File: config.mk
export PLATFORM = asap7
export DESIGN_NAME = branch_resolver_flat
export DESIGN_NICKNAME = d
export VERILOG_FILES = /design/src/rtl/branch_resolver_pkg.sv /design/src/rtl/branch_resolver_if.sv /design/src/rtl/branch_resolver_skid_buffer.sv /design/src/rtl/branch_resolver.sv /design/src/flat_wrapper.sv
export SDC_FILE = /design/constraint.sdc
export NUM_CORES = 1
export LEC_CHECK = 0
export BUFFER_PORTS_ARGS = -buffer_cell BUFx4_ASAP7_75t_R
export CAP_MARGIN = 20
export CORE_UTILIZATION = 30
export CORNER = BC
export CTS_CLUSTER_DIAMETER = 25
export DETAILED_ROUTE_END_ITERATION = 10
export HOLD_SLACK_MARGIN = 12.0
export PLACE_DENSITY = 0.5
export SYNTH_ARGS = -nofsm -noshare
export SYNTH_HDL_FRONTEND = slang
export SYNTH_SLANG_ARGS = --single-unit
export TNS_END_PERCENT = 100
File: constraint.sdc
# times in ps, capacitances in fF
create_clock -name clk -period 470 [get_ports clk]
set_input_delay 0 -clock clk [delete_from_list [all_inputs] [get_ports clk]]
set_output_delay 0 -clock clk [all_outputs]
set_load 2 [all_outputs]
File: src/rtl/branch_resolver_pkg.sv
// Shared branch types: funct3 codes, XLEN, and the condition evaluator used by branch_resolver.
package branch_resolver_pkg;

  localparam int unsigned XLEN = 32;

  typedef enum logic [2:0] {
    BEQ  = 3'b000,
    BNE  = 3'b001,
    BLT  = 3'b100,
    BGE  = 3'b101,
    BLTU = 3'b110,
    BGEU = 3'b111
  } br_funct3_e;

  typedef struct packed {
    logic taken;
    logic illegal;
  } br_cond_t;

  // Flags describe a - b computed as a + ~b + 1, so c=1 means a >= b unsigned.
  function automatic br_cond_t br_eval(input logic [2:0] funct3,
                                       input logic n, input logic z,
                                       input logic c, input logic v);
    br_cond_t r;
    r = '0;
    case (funct3)
      BEQ:     r.taken = z;
      BNE:     r.taken = !z;
      BLT:     r.taken = n ^ v;
      BGE:     r.taken = !(n ^ v);
      BLTU:    r.taken = !c;
      BGEU:    r.taken = c;
      default: r.illegal = 1'b1;
    endcase
    return r;
  endfunction

endpackage

File: src/rtl/branch_resolver_if.sv
// Handshake and payload bundle for branch_resolver; slave is the resolver side, master the driver side.
interface branch_resolver_if
  import branch_resolver_pkg::*;
#(
  parameter int unsigned N = XLEN
) ();

  logic         in_valid;
  logic         in_ready;
  logic [2:0]   funct3;
  logic         n;
  logic         z;
  logic         c;
  logic         v;
  logic [N-1:0] pc;
  logic [N-1:0] imm;
  logic         out_valid;
  logic         out_ready;
  logic         taken;
  logic [N-1:0] target;
  logic         illegal;
  logic [31:0]  taken_cnt;
  logic [31:0]  total_cnt;

  modport slave (
    input  in_valid, funct3, n, z, c, v, pc, imm, out_ready,
    output in_ready, out_valid, taken, target, illegal, taken_cnt, total_cnt
  );

  modport master (
    output in_valid, funct3, n, z, c, v, pc, imm, out_ready,
    input  in_ready, out_valid, taken, target, illegal, taken_cnt, total_cnt
  );

endinterface

File: src/rtl/branch_resolver_skid_buffer.sv
// Generic two-entry pipeline stage: output register plus one skid entry, registered in_ready.
module skid_buffer #(
  parameter int unsigned W = 8
) (
  input  logic         clk,
  input  logic         rst,
  input  logic         in_valid_i,
  output logic         in_ready_o,
  input  logic [W-1:0] in_data_i,
  output logic         out_valid_o,
  input  logic         out_ready_i,
  output logic [W-1:0] out_data_o
);

  logic         out_valid_q, out_valid_d;
  logic [W-1:0] out_data_q, out_data_d;
  logic         skid_valid_q, skid_valid_d;
  logic [W-1:0] skid_data_q, skid_data_d;
  logic         in_ready_q;
  logic         accept;
  logic         drain;

  assign accept = in_valid_i && in_ready_q;
  assign drain  = out_valid_q && out_ready_i;

  // in_ready_q mirrors !skid_valid_q, so accept never coincides with a full skid.
  always_comb begin
    out_valid_d  = out_valid_q;
    out_data_d   = out_data_q;
    skid_valid_d = skid_valid_q;
    skid_data_d  = skid_data_q;
    if (!out_valid_q || drain) begin
      if (skid_valid_q) begin
        out_valid_d  = 1'b1;
        out_data_d   = skid_data_q;
        skid_valid_d = 1'b0;
      end else begin
        out_valid_d = accept;
        if (accept) begin
          out_data_d = in_data_i;
        end
      end
    end else if (accept) begin
      skid_valid_d = 1'b1;
      skid_data_d  = in_data_i;
    end
  end

  always_ff @(posedge clk or posedge rst) begin
    if (rst) begin
      out_valid_q  <= 1'b0;
      out_data_q   <= '0;
      skid_valid_q <= 1'b0;
      skid_data_q  <= '0;
      in_ready_q   <= 1'b1;
    end else begin
      out_valid_q  <= out_valid_d;
      out_data_q   <= out_data_d;
      skid_valid_q <= skid_valid_d;
      skid_data_q  <= skid_data_d;
      in_ready_q   <= !skid_valid_d;
    end
  end

  assign in_ready_o  = in_ready_q;
  assign out_valid_o = out_valid_q;
  assign out_data_o  = out_data_q;

endmodule

File: src/rtl/branch_resolver.sv
// Resolves branch condition and target with a 1-cycle skid-buffered pipeline.
// Optional statistics counters enabled by macro BRANCH_RESOLVER_STATS_EN.
module branch_resolver
  import branch_resolver_pkg::*;
#(
  parameter int unsigned N = XLEN
) (
  input logic               clk,
  input logic               rst,
  branch_resolver_if.slave  bus
);

  localparam int unsigned W = N + 2;

  br_cond_t     cond;
  logic [N-1:0] tgt;
  logic [W-1:0] in_data;
  logic [W-1:0] out_data;

  always_comb begin
    cond = br_eval(bus.funct3, bus.n, bus.z, bus.c, bus.v);
    tgt  = bus.pc + bus.imm;
  end

  assign in_data = {cond.taken, cond.illegal, tgt};

  skid_buffer #(
    .W(W)
  ) u_skid (
    .clk         (clk),
    .rst         (rst),
    .in_valid_i  (bus.in_valid),
    .in_ready_o  (bus.in_ready),
    .in_data_i   (in_data),
    .out_valid_o (bus.out_valid),
    .out_ready_i (bus.out_ready),
    .out_data_o  (out_data)
  );

  assign bus.taken   = out_data[W-1];
  assign bus.illegal = out_data[W-2];
  assign bus.target  = out_data[N-1:0];

`ifdef BRANCH_RESOLVER_STATS_EN
  logic [31:0] taken_cnt_q;
  logic [31:0] total_cnt_q;

  always_ff @(posedge clk or posedge rst) begin
    if (rst) begin
      taken_cnt_q <= '0;
      total_cnt_q <= '0;
    end else if (bus.out_valid && bus.out_ready) begin
      total_cnt_q <= total_cnt_q + 32'd1;
      taken_cnt_q <= taken_cnt_q + {31'd0, bus.taken};
    end
  end

  assign bus.taken_cnt = taken_cnt_q;
  assign bus.total_cnt = total_cnt_q;
`else
  assign bus.taken_cnt = '0;
  assign bus.total_cnt = '0;
`endif

endmodule

File: src/flat_wrapper.sv
// flat-port wrapper written by rule: the top's interface ports become plain ports
module branch_resolver_flat import branch_resolver_pkg::*;
#(
  parameter int unsigned N = XLEN
)
  (clk, rst, bus_in_valid, bus_funct3, bus_n, bus_z, bus_c, bus_v, bus_pc, bus_imm, bus_out_ready, bus_in_ready, bus_out_valid, bus_taken, bus_target, bus_illegal, bus_taken_cnt, bus_total_cnt);
  branch_resolver_if #(.N(N)) bus_i ();
  input logic clk;
  input logic rst;
  input wire logic [$bits(bus_i.in_valid)-1:0] bus_in_valid;
  input wire logic [$bits(bus_i.funct3)-1:0] bus_funct3;
  input wire logic [$bits(bus_i.n)-1:0] bus_n;
  input wire logic [$bits(bus_i.z)-1:0] bus_z;
  input wire logic [$bits(bus_i.c)-1:0] bus_c;
  input wire logic [$bits(bus_i.v)-1:0] bus_v;
  input wire logic [$bits(bus_i.pc)-1:0] bus_pc;
  input wire logic [$bits(bus_i.imm)-1:0] bus_imm;
  input wire logic [$bits(bus_i.out_ready)-1:0] bus_out_ready;
  output wire logic [$bits(bus_i.in_ready)-1:0] bus_in_ready;
  output wire logic [$bits(bus_i.out_valid)-1:0] bus_out_valid;
  output wire logic [$bits(bus_i.taken)-1:0] bus_taken;
  output wire logic [$bits(bus_i.target)-1:0] bus_target;
  output wire logic [$bits(bus_i.illegal)-1:0] bus_illegal;
  output wire logic [$bits(bus_i.taken_cnt)-1:0] bus_taken_cnt;
  output wire logic [$bits(bus_i.total_cnt)-1:0] bus_total_cnt;
  assign bus_i.in_valid = bus_in_valid;
  assign bus_i.funct3 = bus_funct3;
  assign bus_i.n = bus_n;
  assign bus_i.z = bus_z;
  assign bus_i.c = bus_c;
  assign bus_i.v = bus_v;
  assign bus_i.pc = bus_pc;
  assign bus_i.imm = bus_imm;
  assign bus_i.out_ready = bus_out_ready;
  assign bus_in_ready = bus_i.in_ready;
  assign bus_out_valid = bus_i.out_valid;
  assign bus_taken = bus_i.taken;
  assign bus_target = bus_i.target;
  assign bus_illegal = bus_i.illegal;
  assign bus_taken_cnt = bus_i.taken_cnt;
  assign bus_total_cnt = bus_i.total_cnt;
  branch_resolver #(.N(N)) u_core (.clk(clk), .rst(rst), .bus(bus_i));
endmodule
; Yosys cells after proc, flatten, opt, wreduce, memory -nomap -nowiden
; Cells that the tools add are included.
[totals]
ff_bits = 71
latchBits = 0
ramBits = 0
rom_bits = 0
output_inout_bits = 100
word_cells = 33
n_memories = 0
[op_classes]
n_addsub = 1
n_mul = 0
n_div = 0
magnitude_cmp = 0
n_eq_ne = 5
shifts = 0
muxes = 7
n_bitwise = 2
n_reduce_logical = 13
[op_table]
columns = op, count
row1 = $mux W34, 2
row2 = $add A32 B32 Y32, 1
row3 = $eq A3 B3 Y1 const B, 4
row4 = $pmux W1 S6, 1
row5 = $reduce_or A6 Y1, 1
row6 = $logic_not A1 Y1, 5
row7 = $mux W1, 4
row8 = $reduce_and A2 Y1, 2
row9 = $eq A3 B1 Y1 const B, 1
row10 = $logic_not A3 Y1, 1
row11 = $logic_and A1 B1 Y1, 2
row12 = $reduce_bool A2 Y1, 1
row13 = $logic_or A1 B1 Y1, 1
row14 = $not A1 Y1, 1
row15 = $xor A1 B1 Y1, 1

; Depth between registers and ports, before layout
; Gate-level depths: netlist of the first run.
[logic_depth]
ltp_word = 5
mapped_depth = 10

; Cells and area by module
; A second synthesis of the first run with hierarchy kept.
[hier_totals]
cells_unflattened = 699
hier_area_um2 = 90.309
[by_module_without_submodules]
columns = module, instances, cells_each, area_per_inst_um2
row1 = skid_buffer, 1, 347, 51.832
row2 = branch_resolver, 1, 352, 38.477

; Least setup slack after synthesis of the first run
; No wires, ideal clock.
[synth_path]
path_kind = in2reg
from = input port bus_imm[0]
to = register u_core.u_skid.skid_data_q[20]
setup_time_ps = 14.7
t_arrival_ps = 201.2
required_time_ps = 455.3
path_slack_ps = 254.1
cell_stages = 10
n_path_buf = 0
path_cell_list = AND2x2 > FAx1 > INVx1 > MAJx2 > OA211x2 > OA211x2 > OA21x2 > AO21x2 > XOR2x2 > OA21x2
[synth_between]
elab_chain_len = 1
[synth_lines]
columns = item, line_no
row1 = start: declaration, flat_wrapper.sv:17  ; input wire logic [$bits(bus_i.imm)-1:0] bus_imm;
row2 = $add A32 B32 Y32, branch_resolver.sv:22  ; tgt = bus.pc + bus.imm;
row3 = end signal: assignment, branch_resolver_skid_buffer.sv:60  ; skid_data_q <= skid_data_d;
row4 = end: declaration, branch_resolver_skid_buffer.sv:18  ; logic [W-1:0] skid_data_q, skid_data_d;
; No other way between the ends.
; A chain may end at the register's enable or synchronous reset.

; Final worst setup path of the first run
[layout_path]
from = register u_core.u_skid.skid_valid_q
to = register u_core.u_skid.out_data_q[17], in the netlist u_core.u_skid.out_data_o[17]
[layout_between]
elab_chain_len = 2
[layout_lines]
columns = item, line_no
row1 = start: declaration, branch_resolver_skid_buffer.sv:17  ; logic skid_valid_q, skid_valid_d;
row2 = start signal: assignment, branch_resolver_skid_buffer.sv:59  ; skid_valid_q <= skid_valid_d;
row3 = $reduce_bool A2 Y1 (no line), --
row4 = $reduce_and A2 Y1 (no line), --
row5 = end signal: assignment, branch_resolver_skid_buffer.sv:58  ; out_data_q <= out_data_d;
row6 = end: declaration, branch_resolver_skid_buffer.sv:16  ; logic [W-1:0] out_data_q, out_data_d;
; Parallel ways exist; a longest one is shown, timed or not.

==> results of run 1 <==
[sequential cells by signal, summed over array words and instances, names as in the netlist]
register	count
u_core.u_skid.in_ready_o	1
u_core.u_skid.out_data_o	34
u_core.u_skid.out_valid_o	1
u_core.u_skid.skid_data_q	34
u_core.u_skid.skid_valid_q	1
[worst max-delay path, cell delays in order, from the launching register on]
cell and delay (ps):
DFFASRHQNx1_ASAP7_75t_R 72, OA21x2_ASAP7_75t_R 30, NOR2x1_ASAP7_75t_R 77, OA211x2_ASAP7_75t_R 69, AO21x1_ASAP7_75t_R 17
[cell type report]
class                   instances  area [µm²]  share of cell area
clock buffers                  13       1.677             0.01491
well taps                     128       3.732             0.03319
repair buffers                189       17.04              0.1516
inverters                      57       2.508             0.02230
clock inverters                 2      0.1458            0.001297
flip-flops and latches         71       26.91              0.2393
tie cells                     135       5.905             0.05251
multi-input cells             490       54.53              0.4849
[worst paths after layout]
path / end / cells after the start / start / slack, ps
hold / removal: u_core.u_skid.skid_data_q[5] / 5 / bus_pc[5] / 13
max in group asynchronous: u_core.u_skid.skid_data_q[33] / 7 / rst / 377
hold reg to reg: u_core.u_skid.out_data_o[9] / 1 / u_core.u_skid.out_data_o[9] / 39
min in group asynchronous: u_core.u_skid.skid_data_q[1] / 6 / rst / 19
setup / recovery: u_core.u_skid.out_data_o[17] / 4 / u_core.u_skid.skid_valid_q / 193
setup reg to reg: u_core.u_skid.out_data_o[17] / 4 / u_core.u_skid.skid_valid_q / 193
[cell families after synthesis]
group	after synthesis	share of synthesized area
simple gates	208	0.2060
compound gates	193	0.2467
xor+xnor	59	0.1049
fa+ha+maj	30	0.04426
buf+inv	146	0.09995
other cells	2	0.0009657
flops	71	0.2971
[routing by layer]
metal	up-vias	wire, µm
M4	105	155
M1	2701	-
M7	-	0
M6	0	0
M2	3710	904
M5	0	97
M3	314	911
[report_power, final]
part / internal, mW / switching (mW) / total, mW / leakage [nW]
Clock: 0.0906 / 0.0813 / 0.172 / 1.47
Sequential: 0.326 / 0.0472 / 0.373 / 8.54
Combinational: 0.293 / 0.237 / 0.531 / 54.8
[cells in the mapped netlist (2+ instances only)]
cell type / number / area share
AND2x2_ASAP7_75t_R: 76 / 0.073
XNOR2x2_ASAP7_75t_R: 20 / 0.035
OAI21x1_ASAP7_75t_R: 10 / 0.013
AO221x2_ASAP7_75t_R: 2 / 0.0035
OR4x1_ASAP7_75t_R: 7 / 0.0079
AOI211x1_ASAP7_75t_R: 6 / 0.012
MAJx2_ASAP7_75t_R: 29 / 0.042
INVx1_ASAP7_75t_R: 57 / 0.028
AND4x1_ASAP7_75t_R: 3 / 0.0034
OR2x2_ASAP7_75t_R: 11 / 0.011
BUFx2_ASAP7_75t_R: 88 / 0.071
AOI221x1_ASAP7_75t_R: 3 / 0.0068
AO31x2_ASAP7_75t_R: 4 / 0.010
AO221x1_ASAP7_75t_R: 10 / 0.016
OA21x2_ASAP7_75t_R: 35 / 0.039
AND4x2_ASAP7_75t_R: 2 / 0.0026
OA211x2_ASAP7_75t_R: 25 / 0.032
NOR3x1_ASAP7_75t_R: 2 / 0.0035
XOR2x2_ASAP7_75t_R: 36 / 0.064
AO21x1_ASAP7_75t_R: 65 / 0.063
AND3x1_ASAP7_75t_R: 32 / 0.031
AO21x2_ASAP7_75t_R: 4 / 0.0045
OR3x1_ASAP7_75t_R: 10 / 0.0097
DFFASRHQNx1_ASAP7_75t_R: 71 / 0.30
OA31x2_ASAP7_75t_R: 7 / 0.017
AND3x2_ASAP7_75t_R: 2 / 0.0023
XOR2x1_ASAP7_75t_R: 3 / 0.0058
NAND2x1_ASAP7_75t_R: 50 / 0.048
NOR2x1_ASAP7_75t_R: 10 / 0.0097
AOI21x1_ASAP7_75t_R: 19 / 0.024
[metrics by stage]
step,utilization,hold WS [ps],total power [mW],cell area [µm²]
final,0.3754,12.79,1.075,112.5
after CTS,0.3747,12.11,1.082,112.2
after global placement,0.3511,14.47,0.8938,105.2
after global routing,0.3754,12.06,1.117,112.5
after floorplan,-,-4.337,0.7630,96.40
after detailed placement,0.3511,14.51,0.8943,105.2
[repair_timing]
item / CTS / global route
endpoints found under the setup margin: 0 / 0
resized for setup: 0 / 0
hold endpoints to repair: 68 / 3
hold buffers: 72 / 3
==> impl_summary.txt, run 1 <==
----------------------------------------------------
[Pwr]
  Leakage ... 64.77 nW
  Cell area power density ... 9561 nW/µm²
  Peak VDD IR ... 1.803 mV

[Timing]
  Headroom to the max-slew limit ... 0.3814
  Minimum setup slack in the final design ... 192.9 ps
  Final setup vio count ... 0
  Setup repair after global routing missed its margin ... false
  Setup skew after layout ... between 2 and 3 ps
  Part of the cycle the worst path needs ... 0.5895
  Fin crit period ... between 200 and 300 ps
  Fin Setup TNS ... 0 ps
  Max Transition Viols Final ... 0
  Top achievable clock speed ... 3609 MHz
  Final-report hold violation count ... 0
  Slew at the pin closest to its max-slew limit ... 197.9 ps

[Clock network]
  Buffer count from post-CTS setup fixing ... 0
  Clock-pin slew reported for the worst setup and hold paths after clock tree synthesis ... around 18 ps
  Longest Clk Path Bufs ... 2
  CTS tree ... built
  H-tree depth reported by CTS ... 3
  Count of clock tree sinks ... 71
  Clock latency on the worst-skew pair ... between 40 and 50 ps
  Root buf cell ... BUFx4_ASAP7_75t_R
  TritonCTS Buffers ... 9

[GRT]
  First-pass GRT wire length ... 3197 µm
  Number of global-route vias before repair ... roughly 6400
  Largest net degree at the start of global routing ... 43
  M3 demand-to-capacity share in global routing ... 0.1237
  M4 demand-to-capacity share in global routing ... 0.02009
  Global-route layer with the greatest usage ... M2
  All-Layer GR Usage ... 0.06717
  Overflow left after global routing ... 0
  Global routing M2 resource utilization ... 0.1644

[Synth]
  Main synth FF type ... DFFASRHQNx1_ASAP7_75t_R
  Warning count from the yosys run ... 1
  Post-synthesis register bit count ... a little over 70
  Sequential cell area fraction in the yosys report ... 0.2971
  Async set-or-reset flop fraction in the synthesized netlist ... 1.000
  Cells after Synth ... 709
  Cell variety after synth ... 40
  Area of the mapped netlist ... 90.59 µm²
  Synth Area per Inst ... 0.1278 µm²

[Placement]
  Count of port buffers added during placement ... 110
  Post-detailed-placement half-perimeter wirelength ... around 1600 µm
  RD Place Congestion ... around 0.54
  Number of cells after detailed placement ... approximately 1000
  Setup slack after placement ... 193.7 ps

[Setup path]
  Crit Path Max Fanout ... 38
  Critical setup path kind ... reg -> reg
  Arrival time of data at the critical path endpoint ... between 300 and 400 ps
  Worst EP required ... 512 ps
  Launching element type of the critical path ... flop
  Endpoint kind of the worst setup timing path ... flop

[Routing]
  Initial drt markers ... approximately 150
  Wire per inst ... 1.907 µm
  Count of nets left with antenna violations after detail routing ... 0
  Pre-Repair DR Iteration Count ... 4
  Total DRC errors in the routed layout ... 0
  Mean number of vias per cell ... 6.295
  Total via count in the routed design ... between 6000 and 7000
  Routed Wire Length ... 2069 µm

[Floorplan]
  Count of pins on the block boundary ... 175
  Floorplan core area ... 299.5 µm²
  Starting density of the core ... 0.3024
  Site row count ... 64
  Width of the die ... around 19 µm
  Area enclosed by the die boundary ... 375.4 µm²
  Die Y-Extent ... 19.38 µm

[Run]
  Max-capacitance violation count ... 0

[Cells and area]
  Area growth, synth to finish ... 24.14%
  Net count, final ... 1029
  Final Non-Filler Cells ... roughly 1100
  # fillers ... 1626
  Number of diodes added for antenna fixing ... 0
  Most used cells in the layout excluding fill and tap cells ... BUFx4_ASAP7_75t_R, AND2x2_ASAP7_75t_R, BUFx2_ASAP7_75t_R, DFFASRHQNx1_ASAP7_75t_R, TIEHIx1_ASAP7_75t_R
  Fraction of final layout cells sized beyond drive strength 1 ... 0.4817
  Most common library cell in the layout ignoring fill and taps ... BUFx4_ASAP7_75t_R

[Status]
  Status ... completed

[Worst hold path]
  Worst min path class ... in -> reg

----------------------------------------------------
Power figures use the tool's default switching activity.
==> inputs of run 2 (changes only) <==
Clock period 470 ps to 270 ps, I/O delays scaled along.
==> run 2 against run 1 <==
Cell count up 1.6%. Clock power up 52%. Global-route usage increased by 0.16 points. Via count increased by 2.0%. Count of clock-buffer cells in the layout decreased by 2. Fmax grew 25%. Setup slack got worse by 140 ps. Clock skew decreased by 0.31 ps. Sequential power is 73% higher. Sequential share of layout area down 0.25 points. Power increased by 71%. Largest power group unchanged.
==> impl_summary.txt, run 2 (synthesis results as in run 1) <==
----------------------------------------------------
[Status]
  Status ... completed

[Setup path]
  Crit Path Max Fanout ... 13 (-66%)
  Worst EP required ... 314 ps (-198 ps)
  Critical setup path kind ... reg -> reg
  Worst R2R Setup Slack ... 49 ps (-144 ps)
  Crit-path max cell delay ... 59 ps (-19 ps)
  Critical path's top delay family ... buffers and inverters
  Cell repeated most along the worst path ... BUFx2_ASAP7_75t_R
  Launching element type of the critical path ... flop
  Endpoint of the most critical setup path ... u_core.u_skid.skid_data_q[33]
  Endpoint kind of the worst setup timing path ... flop
  Setup crit start ... u_core.u_skid.out_valid_o
  CP Depth ... 6 (+2)
  Arrival time of data at the critical path endpoint ... 265 ps (-54 ps)
  Cell chain of the critical path ... OR4x1 -> BUFx3 -> AO221x1 -> BUFx2 -> OA21x2 -> BUFx2
  Critical path buffer and inverter count ... 3 (+3)
  Register-to-Register Path Depth ... 6 (+2)
  Reg-to-reg critical path startpoint ... u_core.u_skid.out_valid_o
  Critical register-to-register path endpoint ... u_core.u_skid.skid_data_q[33]
  Cell type of the slowest stage on the worst timing path ... OR4x1_ASAP7_75t_R

[Cells and area]
  Most used cells in the layout excluding fill and tap cells ... BUFx4_ASAP7_75t_R, BUFx2_ASAP7_75t_R, AND2x2_ASAP7_75t_R, DFFASRHQNx1_ASAP7_75t_R, TIEHIx1_ASAP7_75t_R
  Most common library cell in the layout ignoring fill and taps ... BUFx4_ASAP7_75t_R
  Area growth, synth to finish ... 25.45%
  # fillers ... 1636 (+0.62%)
  Number of diodes added for antenna fixing ... 0 (unchanged)
  Area of combinational cells with multiple inputs ... 54.53 µm² (unchanged)
  Seq. cell area ... 26.91 µm² (unchanged)
  Fraction of final layout cells sized beyond drive strength 1 ... 0.4908 (+0.009046)
  Net count, final ... 1045 (+1.6%)
  Final Non-Filler Cells ... 1102 (+1.6%)
  Final Cell Area ... 113.6 µm² (+1.1%)

[Pwr]
  Switching share of total power ... 0.3517 (+0.01153)
  Total power of the final layout ... 1.842 mW (+71%)
  Cell area power density ... 16210 nW/µm² (+70%)
  Peak VDD IR ... 3.324 mV (+84%)
  Power share of the combinational group ... 0.507 (+0.014)
  Sw Pwr ... 0.6477 mW (+77%)
  Leakage ... 65.76 nW (+1.5%)
  Clk pwr share ... 0.142 (-0.018)
  Internal Pwr Total ... 1.194 mW (+68%)
  Relative contribution of sequential cells to total power ... 0.351 (+0.004)

[Clock network]
  Clock latency on the worst-skew pair ... 46 ps (about the same)
  Count of hold buffers inserted by post-cts repair ... 83 (+15%)
  TritonCTS Buffers ... 9 (unchanged)
  Root buf cell ... BUFx4_ASAP7_75t_R
  CTS tree ... built
  Longest Clk Path Bufs ... 2 (unchanged)
  H-tree depth reported by CTS ... 3 (unchanged)
  Number of gates resized after cts ... 0 (unchanged)
  Clock-pin slew reported for the worst setup and hold paths after clock tree synthesis ... 18 ps (about the same)
  Count of clock tree sinks ... 71 (unchanged)
  Buffer count from post-CTS setup fixing ... 0 (unchanged)

[Routing]
  Pre-Repair DR Iteration Count ... 4 (unchanged)
  Wire per inst ... 1.906 µm (about the same)
  Routed Wire Length ... 2100 µm (+1.5%)
  Total via count in the routed design ... 6967 (+2.0%)
  Mean number of vias per cell ... 6.322 (+0.43%)
  Count of nets left with antenna violations after detail routing ... 0 (unchanged)
  Total DRC errors in the routed layout ... 0 (unchanged)
  Initial drt markers ... 92 (-39%)

[Timing]
  Fin crit period ... 220.8 ps (-56.22 ps)
  Part of the cycle the worst path needs ... 0.8179 (+0.2284)
  Headroom to the max-slew limit ... 0.6540 (+0.2725)
  Final setup vio count ... 0 (unchanged)
  Setup repair after global routing missed its margin ... false
  Setup skew after layout ... 2.638 ps (-0.3141 ps)
  Final-report hold violation count ... 0 (unchanged)
  Minimum setup slack in the final design ... 49.16 ps (-143.8 ps)
  Slew at the pin closest to its max-slew limit ... 110.7 ps (-87.21 ps)
  Fin Setup TNS ... 0 ps (unchanged)
  Top achievable clock speed ... 4528 MHz (+25%)
  Max Transition Viols Final ... 0 (unchanged)

[Placement]
  RD Place Congestion ... 0.5553 (+2.8%)
  Post-detailed-placement half-perimeter wirelength ... 1650 µm (+1.6%)
  Count of port buffers added during placement ... 110 (unchanged)
  DP Area ... 106.0 µm² (+0.75%)
  Setup slack after placement ... 24.77 ps (-169.0 ps)
  Number of cells after detailed placement ... 1002 (+0.70%)

[GRT]
  Number of global-route vias before repair ... 6713 (+4.7%)
  First-pass GRT wire length ... 3294 µm (+3.0%)
  Overflow left after global routing ... 0 (unchanged)
  Largest net degree at the start of global routing ... 40 (-7.0%)
  All-Layer GR Usage ... 0.06881 (+0.001646)

[Floorplan]
  Site row count ... 64 (unchanged)
  Count of pins on the block boundary ... 175 (unchanged)
  Width of the die ... 19.38 µm (unchanged)
  Starting density of the core ... 0.3024 (unchanged)
  Die Y-Extent ... 19.38 µm (unchanged)
  Area enclosed by the die boundary ... 375.4 µm² (unchanged)
  Floorplan core area ... 299.5 µm² (unchanged)

[Run]
  Max-capacitance violation count ... 0 (unchanged)

[Worst hold path]
  Worst min path class ... in -> async

----------------------------------------------------
==> run 2: changes by cell type in the layout (fill, tap and decap cells not counted), sizes merged <==
cell / previous run / this run
BUF: 202 / 216
INV: 59 / 62
==> run 2: worst register-to-register path, delay by kind of cell, from the launching register on <==
kind            cells  stage delay, ps
buf+inv             3              64
simple gates        1              59
flops               1              58
compound gates      2              38
==> run 2: final cells by class <==
type	instances	share of cell area
inverter	57	0.02207
sequential	71	0.2368
clock inverter	5	0.003464
multi-input combinational	490	0.4799
timing repair buffer	205	0.1627
tap	128	0.03285
tie	135	0.05196
clock buffer	11	0.01026
==> run 2: per-layer routing <==
metal  global-route usage  up-vias  wire length, µm
M1                      -     2733                -
M2                 0.1619     3805              894
M3                 0.1310      327              943
M4                0.02083      102              162
M5                0.02353        0              100
M6                      0        0                0
M7                      0        -                0
==> run 2: power groups by stage <==
stage / Sequential [mW] / Combinational (mW) / Clock, mW
2_1_floorplan: 0.649 / 0.679 / 0
3_3_place_gp: 0.659 / 0.900 / 0
3_5_place_dp: 0.660 / 0.901 / 0
4_1_cts: 0.649 / 0.942 / 0.265
5_1_grt: 0.656 / 0.982 / 0.279
6_report: 0.647 / 0.934 / 0.261
==> run 2: stage by stage <==
stage	hold slack [ps]	util
after floorplan	-4.337	-
after global routing	12.33	0.3794
final	12.57	0.3794
after CTS	12.15	0.3791
after global placement	14.38	0.3537
after detailed placement	14.48	0.3537
==> run 2: worst min path at each step <==
stage / depth (start not counted) / to
final: 5 / u_core.u_skid.out_data_o[5]
after global routing: 4 / u_core.u_skid.skid_data_q[18]
after CTS: 5 / u_core.u_skid.skid_data_q[29]
after detailed placement: 2 / u_core.u_skid.out_valid_o
after global placement: 2 / u_core.u_skid.out_valid_o
after floorplan: 1 / u_core.u_skid.out_valid_o
